===== src/rtl/uart_pkg.sv =====
// Shared definitions for the 8N1 UART byte engine: bit-period math,
// ASCII constants used by the receive-side decoder and FSM encodings.
package uart_pkg;

   localparam logic [7:0] ASCII_CR   = 8'h0D;
   localparam logic [7:0] ASCII_LF   = 8'h0A;
   localparam logic [7:0] ASCII_W_UP = 8'h57;
   localparam logic [7:0] ASCII_W_LO = 8'h77;
   localparam logic [7:0] ASCII_R_UP = 8'h52;
   localparam logic [7:0] ASCII_R_LO = 8'h72;
   localparam logic [7:0] ASCII_ZERO = 8'h30;
   localparam logic [7:0] ASCII_A_UP = 8'h41;
   localparam logic [7:0] ASCII_A_LO = 8'h61;

   typedef enum logic [1:0] {
      TX_IDLE,
      TX_START,
      TX_DATA,
      TX_STOP
   } tx_state_t;

   typedef enum logic [2:0] {
      RX_IDLE,
      RX_START,
      RX_DATA,
      RX_STOP,
      RX_WAIT_HIGH
   } rx_state_t;

   // Bit period in clock cycles, rounded to nearest.
   function automatic int calc_bit_period(input int f_ck, input int baud);
      return (f_ck + baud / 2) / baud;
   endfunction

   // Hex digit value of an ASCII character; anything that is not a hex digit maps to 0.
   function automatic logic [3:0] ascii_hex(input logic [7:0] b);
      logic [3:0] value;
      value = 4'h0;
      if (b >= ASCII_ZERO && b <= 8'h39) begin
         value = 4'(b - ASCII_ZERO);
      end else if (b >= ASCII_A_UP && b <= 8'h46) begin
         value = 4'(b - ASCII_A_UP + 8'd10);
      end else if (b >= ASCII_A_LO && b <= 8'h66) begin
         value = 4'(b - ASCII_A_LO + 8'd10);
      end
      return value;
   endfunction

endpackage


===== src/rtl/uart_txrx_core_if.sv =====
// Parser-side bundle of the UART byte engine: TX byte handshake,
// serial pins and the received byte with its classification flags.
interface uart_txrx_core_if;

   logic [7:0] BYTEs_i;
   logic       REQ_i;
   logic       TXD_o;
   logic       STB_o;
   logic       RXD_i;
   logic [7:0] BYTEs_o;
   logic [3:0] HEXs_o;
   logic       CRLF_DET_o;
   logic       W_DET_o;
   logic       R_DET_o;
   logic       DONE_o;

   modport master (
      output BYTEs_i, REQ_i, RXD_i,
      input  TXD_o, STB_o, BYTEs_o, HEXs_o, CRLF_DET_o, W_DET_o, R_DET_o, DONE_o
   );

   modport slave (
      input  BYTEs_i, REQ_i, RXD_i,
      output TXD_o, STB_o, BYTEs_o, HEXs_o, CRLF_DET_o, W_DET_o, R_DET_o, DONE_o
   );

endinterface


===== src/rtl/uart_bit_timer.sv =====
// Free-running bit-period down-counter. A load restarts the period;
// full_tick marks the end of a period, half_tick its midpoint.
module uart_bit_timer #(
   parameter int N = 10
) (
   input  logic clk,
   input  logic rst_n,
   input  logic load,
   output logic full_tick,
   output logic half_tick
);

   localparam int           W    = $clog2(N);
   localparam logic [W-1:0] LAST = W'(N - 1);
   localparam logic [W-1:0] HALF = W'(N - N / 2);

   logic [W-1:0] count;

   // Count down from N-1 and wrap, so ticks recur every N cycles after a load.
   always_ff @(posedge clk) begin
      if (!rst_n) begin
         count <= LAST;
      end else if (load || count == '0) begin
         count <= LAST;
      end else begin
         count <= count - W'(1);
      end
   end

   assign full_tick = (count == '0);
   assign half_tick = (count == HALF);

endmodule


===== src/rtl/uart_txrx_core.sv =====
// 8N1 UART byte engine with independent TX and RX paths.
// Optional macro UART_RX_ASCII_DECODE_EN builds the ASCII hex/flag
// decoder on the received byte; without it those outputs read 0.
module uart_txrx_core
   import uart_pkg::*;
#(
   parameter int C_F_CK = 135_000_000,
   parameter int C_BAUD = 31_250
) (
   input logic              CK_i,
   input logic              XARST_i,
   uart_txrx_core_if.slave  bus
);

   localparam int N = calc_bit_period(C_F_CK, C_BAUD);

   tx_state_t  tx_state;
   logic [7:0] tx_shift;
   logic [2:0] tx_bit;
   logic       txd;
   logic       stb;
   logic       tx_load;
   logic       tx_full;
   logic       tx_half_unused;

   rx_state_t  rx_state;
   logic [7:0] rx_shift;
   logic [2:0] rx_bit;
   logic [7:0] rx_byte;
   logic       done;
   logic       rx_load;
   logic       rx_full;
   logic       rx_half;

`ifdef UART_RX_ASCII_DECODE_EN
   logic [3:0] hex_q;
   logic       crlf_q;
   logic       w_q;
   logic       r_q;
`endif

   assign tx_load = (tx_state == TX_IDLE) && bus.REQ_i;

   uart_bit_timer #(.N(N)) u_tx_timer (
      .clk       (CK_i),
      .rst_n     (XARST_i),
      .load      (tx_load),
      .full_tick (tx_full),
      .half_tick (tx_half_unused)
   );

   // TX frame sequencer: latch byte on acceptance, then shift start, 8 data bits LSB first and stop.
   always_ff @(posedge CK_i) begin
      if (!XARST_i) begin
         tx_state <= TX_IDLE;
         tx_shift <= '0;
         tx_bit   <= '0;
         txd      <= 1'b1;
         stb      <= 1'b1;
      end else begin
         case (tx_state)
            TX_IDLE: begin
               if (bus.REQ_i) begin
                  tx_shift <= bus.BYTEs_i;
                  txd      <= 1'b0;
                  stb      <= 1'b0;
                  tx_state <= TX_START;
               end
            end
            TX_START: begin
               if (tx_full) begin
                  txd      <= tx_shift[0];
                  tx_shift <= {1'b0, tx_shift[7:1]};
                  tx_bit   <= '0;
                  tx_state <= TX_DATA;
               end
            end
            TX_DATA: begin
               if (tx_full) begin
                  if (tx_bit == 3'd7) begin
                     txd      <= 1'b1;
                     tx_state <= TX_STOP;
                  end else begin
                     txd      <= tx_shift[0];
                     tx_shift <= {1'b0, tx_shift[7:1]};
                     tx_bit   <= tx_bit + 3'd1;
                  end
               end
            end
            TX_STOP: begin
               if (tx_full) begin
                  stb      <= 1'b1;
                  tx_state <= TX_IDLE;
               end
            end
            default: tx_state <= TX_IDLE;
         endcase
      end
   end

   // The RX timer restarts on the first low sample and again at the start-bit midpoint,
   // so every later full tick lands in the middle of a bit.
   assign rx_load = ((rx_state == RX_IDLE) && !bus.RXD_i) ||
                    ((rx_state == RX_START) && rx_half);

   uart_bit_timer #(.N(N)) u_rx_timer (
      .clk       (CK_i),
      .rst_n     (XARST_i),
      .load      (rx_load),
      .full_tick (rx_full),
      .half_tick (rx_half)
   );

   // RX frame sampler: validate start bit, shift in data LSB first, commit only on a good stop bit.
   always_ff @(posedge CK_i) begin
      if (!XARST_i) begin
         rx_state <= RX_IDLE;
         rx_shift <= '0;
         rx_bit   <= '0;
         rx_byte  <= '0;
         done     <= 1'b0;
`ifdef UART_RX_ASCII_DECODE_EN
         hex_q    <= '0;
         crlf_q   <= 1'b0;
         w_q      <= 1'b0;
         r_q      <= 1'b0;
`endif
      end else begin
         done <= 1'b0;
         case (rx_state)
            RX_IDLE: begin
               if (!bus.RXD_i) begin
                  rx_state <= RX_START;
               end
            end
            RX_START: begin
               if (rx_half) begin
                  if (bus.RXD_i) begin
                     rx_state <= RX_IDLE;
                  end else begin
                     rx_bit   <= '0;
                     rx_state <= RX_DATA;
                  end
               end
            end
            RX_DATA: begin
               if (rx_full) begin
                  rx_shift <= {bus.RXD_i, rx_shift[7:1]};
                  if (rx_bit == 3'd7) begin
                     rx_state <= RX_STOP;
                  end else begin
                     rx_bit <= rx_bit + 3'd1;
                  end
               end
            end
            RX_STOP: begin
               if (rx_full) begin
                  if (bus.RXD_i) begin
                     rx_byte  <= rx_shift;
                     done     <= 1'b1;
`ifdef UART_RX_ASCII_DECODE_EN
                     hex_q    <= ascii_hex(rx_shift);
                     crlf_q   <= (rx_shift == ASCII_CR) || (rx_shift == ASCII_LF);
                     w_q      <= (rx_shift == ASCII_W_UP) || (rx_shift == ASCII_W_LO);
                     r_q      <= (rx_shift == ASCII_R_UP) || (rx_shift == ASCII_R_LO);
`endif
                     rx_state <= RX_IDLE;
                  end else begin
                     rx_state <= RX_WAIT_HIGH;
                  end
               end
            end
            RX_WAIT_HIGH: begin
               if (bus.RXD_i) begin
                  rx_state <= RX_IDLE;
               end
            end
            default: rx_state <= RX_IDLE;
         endcase
      end
   end

   assign bus.TXD_o   = txd;
   assign bus.STB_o   = stb;
   assign bus.BYTEs_o = rx_byte;
   assign bus.DONE_o  = done;

`ifdef UART_RX_ASCII_DECODE_EN
   assign bus.HEXs_o     = hex_q;
   assign bus.CRLF_DET_o = crlf_q;
   assign bus.W_DET_o    = w_q;
   assign bus.R_DET_o    = r_q;
`else
   assign bus.HEXs_o     = 4'h0;
   assign bus.CRLF_DET_o = 1'b0;
   assign bus.W_DET_o    = 1'b0;
   assign bus.R_DET_o    = 1'b0;
`endif

endmodule


===== src/flat_wrapper.sv =====
// flat-port wrapper written by rule: the top's interface ports become plain ports
module uart_txrx_core_flat import uart_pkg::*;
#(
   parameter int C_F_CK = 135_000_000,
   parameter int C_BAUD = 31_250
)
  (CK_i, XARST_i, bus_BYTEs_i, bus_REQ_i, bus_RXD_i, bus_TXD_o, bus_STB_o, bus_BYTEs_o, bus_HEXs_o, bus_CRLF_DET_o, bus_W_DET_o, bus_R_DET_o, bus_DONE_o);
  uart_txrx_core_if bus_i ();
  input logic CK_i;
  input logic XARST_i;
  input wire logic [$bits(bus_i.BYTEs_i)-1:0] bus_BYTEs_i;
  input wire logic [$bits(bus_i.REQ_i)-1:0] bus_REQ_i;
  input wire logic [$bits(bus_i.RXD_i)-1:0] bus_RXD_i;
  output wire logic [$bits(bus_i.TXD_o)-1:0] bus_TXD_o;
  output wire logic [$bits(bus_i.STB_o)-1:0] bus_STB_o;
  output wire logic [$bits(bus_i.BYTEs_o)-1:0] bus_BYTEs_o;
  output wire logic [$bits(bus_i.HEXs_o)-1:0] bus_HEXs_o;
  output wire logic [$bits(bus_i.CRLF_DET_o)-1:0] bus_CRLF_DET_o;
  output wire logic [$bits(bus_i.W_DET_o)-1:0] bus_W_DET_o;
  output wire logic [$bits(bus_i.R_DET_o)-1:0] bus_R_DET_o;
  output wire logic [$bits(bus_i.DONE_o)-1:0] bus_DONE_o;
  assign bus_i.BYTEs_i = bus_BYTEs_i;
  assign bus_i.REQ_i = bus_REQ_i;
  assign bus_i.RXD_i = bus_RXD_i;
  assign bus_TXD_o = bus_i.TXD_o;
  assign bus_STB_o = bus_i.STB_o;
  assign bus_BYTEs_o = bus_i.BYTEs_o;
  assign bus_HEXs_o = bus_i.HEXs_o;
  assign bus_CRLF_DET_o = bus_i.CRLF_DET_o;
  assign bus_W_DET_o = bus_i.W_DET_o;
  assign bus_R_DET_o = bus_i.R_DET_o;
  assign bus_DONE_o = bus_i.DONE_o;
  uart_txrx_core #(.C_F_CK(C_F_CK), .C_BAUD(C_BAUD)) u_core (.CK_i(CK_i), .XARST_i(XARST_i), .bus(bus_i));
endmodule

===== config.mk =====
export PLATFORM = asap7
export DESIGN_NAME = uart_txrx_core_flat
export DESIGN_NICKNAME = d
export VERILOG_FILES = /design/src/rtl/uart_pkg.sv /design/src/rtl/uart_txrx_core_if.sv /design/src/rtl/uart_bit_timer.sv /design/src/rtl/uart_txrx_core.sv /design/src/flat_wrapper.sv
export SDC_FILE = /design/constraint.sdc
export NUM_CORES = 1
export LEC_CHECK = 0
export BUFFER_PORTS_ARGS = -buffer_cell BUFx2_ASAP7_75t_R
export CORE_UTILIZATION = 59
export CORNER = BC
export CTS_CLUSTER_SIZE = 16
export DETAILED_ROUTE_END_ITERATION = 10
export GPL_ROUTABILITY_DRIVEN = 1
export PLACE_DENSITY = 0.9
export SETUP_SLACK_MARGIN = 15.0
export SLEW_MARGIN = 25
export SYNTH_ARGS = -nofsm -noshare
export SYNTH_HDL_FRONTEND = slang
export SYNTH_SLANG_ARGS = --single-unit

===== constraint.sdc =====
# times in ps, capacitances in fF
create_clock -name CK_i -period 230 [get_ports CK_i]
set_input_delay 46 -clock CK_i [delete_from_list [all_inputs] [get_ports CK_i]]
set_output_delay 46 -clock CK_i [all_outputs]
set_load 0.5 [all_outputs]

* Word-level counts from Yosys, hierarchy flattened
Index checks and enable logic that the tools add are counted. W data, S select, Z words.
Storage, ports and cells: input bits 12, flip-flop bits (word level) 64, output and inout bits 18
Cells by class: reduce and logical (&&, ||, !) cells 27, equal/unequal tests 24, bitwise gates (word level) 1, muxes and demuxes 37, $add $sub $neg 4
Operator list (number):
- $mux W3 | 14
- $mux W8 | 4
- $logic_not A13 Y1 | 2
- $sub A13 B1 Y13 const B | 2
- $pmux W8 S3 | 1
- $ne A2 B1 Y1 const B | 8
- $pmux W3 S5 | 1
- $reduce_and A5 Y1 | 3
- $eq A13 B12 Y1 const B | 1
- $mux W2 | 6
- $ne A2 B2 Y1 const B | 6
- $pmux W3 S2 | 2
- $eq A3 B3 Y1 const B | 3
- $reduce_and A3 Y1 | 3
- $pmux W2 S4 | 1
- $reduce_and A4 Y1 | 2
- $add A3 B1 Y3 const B | 2
- $eq A3 B2 Y1 const B | 2
- $mux W1 | 6
- $reduce_and A6 Y1 | 1
- $reduce_bool A2 Y1 | 3
- $eq A2 B2 Y1 const B | 2
- $reduce_or A2 Y1 | 2
- $eq A3 B1 Y1 const B | 1
- 11 further kinds | 15

* Logic depth before layout (Yosys ltp)
depth after elaboration 5, gate-level depth with buffers 7

* Hierarchy
From an unflattened synthesis, not the netlist that was laid out.
Second synthesis, totals: cells, all modules 358, area, all modules 46.962 sq um
Modules (own cells, without submodules):
- uart_txrx_core | cells an instance 232, sequential area each 11.081 sq um, area each 28.766 sq um, times used 1
- uart_bit_timer | cells an instance 63, sequential area each 3.791 sq um, area each 9.098 sq um, times used 2

* Worst setup path after synthesis
Ideal clock, no wire load.
kind flip-flop to flip-flop, from register u_core.u_rx_timer.count[0], to register u_core.rx_byte[7] (netlist: u_core.bus.BYTEs_o[7]), arrival time 192.7 ps, clock period less this slack 207.9 ps, slack 22.1 ps, buffers on the path 2, cell stages (with the launch flop) 8, cells stage by stage DFFHQNx1 > AND4x2 > NAND3x1 > OR5x1 > BUFx4f > BUFx6f > NAND2x1 > OA211x2
Between the ends: cells in the longest elaborated chain, start to end 2
Ends and longest elaborated chain:
- start: declaration | line uart_bit_timer.sv:17 | logic [W-1:0] count;
- start signal: assignment | line uart_bit_timer.sv:26 | count <= count - W'(1);
- $logic_not A13 Y1 | line uart_bit_timer.sv:30 | assign full_tick = (count == '0);
- $reduce_and A3 Y1 (no line)
- end signal: assignment | line uart_txrx_core.sv:159 | rx_byte <= rx_shift;
- end: declaration | line uart_txrx_core.sv:29 | logic [7:0] rx_byte;
No other way between the ends. A chain may end at the register's enable or synchronous reset.

* Final worst setup path
from register u_core.u_tx_timer.count[1], to register u_core.tx_shift[5]
Between the ends: cells in the longest elaborated chain, start to end 3, elaborated cells on any way between the ends 4
Ends and longest elaborated chain:
- start: declaration | line uart_bit_timer.sv:17
- start signal: assignment | line uart_bit_timer.sv:26
- $logic_not A13 Y1 (*) | line uart_bit_timer.sv:30
- $ne A2 B1 Y1 (no line)
- $reduce_and A5 Y1 (no line) (*)
- end signal: assignment | line uart_txrx_core.sv:64 | tx_shift <= bus.BYTEs_i;
- end signal: assignment | line uart_txrx_core.sv:73 | tx_shift <= {1'b0, tx_shift[7:1]};
- end signal: assignment | line uart_txrx_core.sv:85 | tx_shift <= {1'b0, tx_shift[7:1]};
- end: declaration | line uart_txrx_core.sv:18 | logic [7:0] tx_shift;
Mark *: on every way between the ends. The rest lies on a longest branch, timed or not.

==> impl_metrics.csv <==
group,metric,value,unit
cts,hold_buffers,0,
sta,layout_setup_ws,23.5,ps
cts,cts.reportedPaths.clkPinSlew,28,ps
synth,ys_ff_latch,64,
power,swShare,25.6,%
global_route,grt_pass1_wl,1120,um
route,drt-pass1-iter-count,4,
setup_path,path_cells,"AND4x2 -> AND3x1 -> OA211x2 -> NOR2x1 -> OA211x2",
global_route,grt_util_all_layers,7.37,%
cts,cts_tree,"done",
sta,final-hold-violation-count,0,
power,combPwrFrac,14.8,%
layout,seqCellArea,18.7,um^2
layout,multi_input_area,23.2,um^2
route,viasPerCell,6.62,
placement,gp_congestion,0.527,
cts,clkLatencyLatePin,47,ps
setup_path,max_stage_delay,51,ps
route,wl_m4,55,um
die,die_area,116,um^2
synth,post_synth.cell_area_avg,0.132,um^2
route,drt_iter0_markers,109,
sta,min_period,206,ps
cts,clock_path_buffers,2,
sta,finalCritPeriodShare,89.8,%
route,wl_per_cell,1.49,um
cts,cts_buffers,9,
die,fp.dieH,10.8,um
synth,yosys.cell_types.count,29,
placement,dp_hpwl,470,um
job,maxCapViolCount,0,
sta,setup_viol_count_final,0,
power,seq_power_share,42.9,%
setup_path,critPathArrivalTime,252,ps
setup_path,rr_worst_depth,5,
hold_path,min_from,"bus_RXD_i",
setup_path,ff2ff_setup_slack,24,ps
hold_path,whs_endpoint,"u_core.rx_shift[7]",
placement,dp_slack,18.2,ps
cts,cts_setup_buffers,0,
hold_path,hp-class,"in2reg",
cts,cts_resized,0,
sta,relSlewSlack,80.9,%
setup_path,regToRegStartpoint,"u_core.u_tx_timer.count[1]",
layout,area_growth,12.6,%
cts,cts_max_level,3,
global_route,grt_pass1_vias,2687,
sta,worstMarginPinSlew,61.0,ps
route,finalWirelength,654,um
setup_path,worstPathRequired,275,ps
synth,ys_seq_area_share,41.3,%
global_route,grt_max_degree,38,
placement,place_inst,424,
layout,final_common_cell,"DFFHQNx1",
setup_path,cpMostUsedCell,"OA211x2",
power,power.switching,0.277,mW
layout,fillers,361,
synth,synthCells,342,
route,ant_nets,0,
layout,final_cells,440,
die,coreArea,75.1,um^2
global_route,overflow,0,
die,start_util,60.2,%
route,vias,2913,
hold_path,hold_depth,2,
layout,drive_gt1_share,35.4,%
synth,synthArstFlopShare,0,%
power,p_int,0.808,mW
sta,rsz0062_at_grt,"false",
power,p_per_area,21300,nW/um^2
sta,finalSetupTns,0,ps
power,ir_worst_vdd,6600,uV
route,wl_m3,317,um
setup_path,worstPathMaxFanout,10,
run_status,outcome,"finished clean",
placement,io_buffer_count,22,
setup_path,critPathKind,"reg2reg",
synth,synth_ff_type,"DFFHQNx1",
setup_path,reg2reg_to,"u_core.tx_shift[5]",
die,rows,32,
cts,cts_sinks,64,
power,leakagePower,33.7,nW
layout,num_antenna_cells,0,
setup_path,endpoint_kind,"flip-flop",
route,m2Wirelength,263,um
setup_path,setup.worst_path.start_class,"flip-flop",
layout,finalNetCount,383,
layout,most-common-layout-cells,"DFFHQNx1 (63), INVx1 (37), BUFx2 (31)",
synth,yosysWarnings,1,
setup_path,crit_path_top_delay_cell,"DFFHQNx1",
sta,skew,4.44,ps
cts,cts_root_buffer,"BUFx2",
route,drt_drc_violations_left,0,
setup_path,cp_top_family,"simple AND/OR/NAND/NOR gates",
synth,synth_area,45.2,um^2
sta,max_freq,4840,MHz
power,clkPwrFrac,42.3,%
setup_path,cp_num_buf_inv,0,
die,die_w,10.8,um
die,io_pins,30,
sta,drv_slew,0,
## stage by stage
| stage | utilization [%] | total power [mW] | cell area [um^2] | hold slack, ps |
|---|---|---|---|---|
| after floorplan | - | 0.627 | 45.4 | 35.0 |
| after global placement | 64.2 | 0.639 | 48.2 | 36.4 |
| after detailed placement | 64.2 | 0.641 | 48.2 | 36.8 |
| after CTS | 67.7 | 1.09 | 50.8 | 19.5 |
| after global routing | 67.7 | 1.11 | 50.9 | 17.6 |
| final | 67.7 | 1.08 | 50.9 | 19.8 |
## kinds of logic (layout without fill, tap and decap cells)
group	Yosys count	in the layout	share of synthesized area [%]
AND/OR/NAND/NOR	124	124	26.0
AO/OA/AOI/OAI	72	72	17.1
flip-flops	64	64	41.3
buffers and inverters	58	86	7.29
XOR/XNOR	23	23	8.16
other	1	7	0.0968
## cells in the mapped netlist, types with 8 or more instances
| library cell | count | share of area, % |
|---|---|---|
| AND3x1 | 18 | 3.5 |
| AND2x2 | 9 | 1.7 |
| OR3x1 | 16 | 3.1 |
| NAND2x1 | 23 | 4.5 |
| INVx1 | 37 | 3.6 |
| OR2x2 | 10 | 1.9 |
| DFFHQNx1 | 64 | 41 |
| BUFx2 | 17 | 2.7 |
| NOR2x1 | 23 | 4.5 |
| OA211x2 | 30 | 7.7 |
| AO21x1 | 22 | 4.3 |
| XNOR2x2 | 16 | 5.7 |
| AND4x1 | 8 | 1.8 |
## worst max-delay path by stage
stage                                from                    endpoint  cells after the start
6_report       u_core.u_tx_timer.count[1]          u_core.tx_shift[5]                      5
5_1_grt        u_core.u_rx_timer.count[1]       u_core.bus.BYTEs_o[2]                      6
2_1_floorplan  u_core.u_rx_timer.count[0]       u_core.bus.BYTEs_o[7]                      7
4_1_cts        u_core.u_rx_timer.count[8]  u_core.u_rx_timer.count[2]                      5
3_5_place_dp   u_core.u_rx_timer.count[0]          u_core.rx_state[1]                      5
3_3_place_gp   u_core.u_rx_timer.count[0]          u_core.rx_state[1]                      5
## final cells by class
class                   instances  share of cell area [%]
multi-input cells             219                    45.6
clock buffers                  14                    4.79
flip-flops and latches         64                    36.7
clock inverters                 2                   0.373
inverters                      37                    3.18
well taps                      64                    3.67
tie cells                       7                   0.602
repair buffers                 33                    5.05
## sequential cells by signal, summed over array words and instances, names as in the netlist
name,count
u_core.bus.DONE_o,1
u_core.tx_shift,8
u_core.rx_state,3
u_core.tx_bit,3
u_core.tx_state,2
u_core.rx_bit,3
u_core.u_tx_timer.count,13
u_core.bus.STB_o,1
u_core.bus.BYTEs_o,8
u_core.u_rx_timer.count,13
u_core.rx_shift,8
u_core.bus.TXD_o,1
## power groups by stage
| stage | combinational [mW] | sequential [mW] | clock, mW |
|---|---|---|---|
| 2_1_floorplan | 0.152 | 0.475 | 0 |
| 3_3_place_gp | 0.158 | 0.481 | 0 |
| 3_5_place_dp | 0.160 | 0.481 | 0 |
| 4_1_cts | 0.161 | 0.464 | 0.460 |
| 5_1_grt | 0.169 | 0.467 | 0.474 |
| 6_report | 0.161 | 0.465 | 0.459 |
## routing by layer
layer  share of wire [%]  track usage [%]  up-vias
M1                     -                -     1217
M2                    40             16.8     1539
M3                    48             14.3      133
M4                   8.4             2.83       24
M5                   2.8             2.24        0
M6                     0                0        0
M7                     0                0        -
Note: power is estimated with default switching activity, not from simulation.
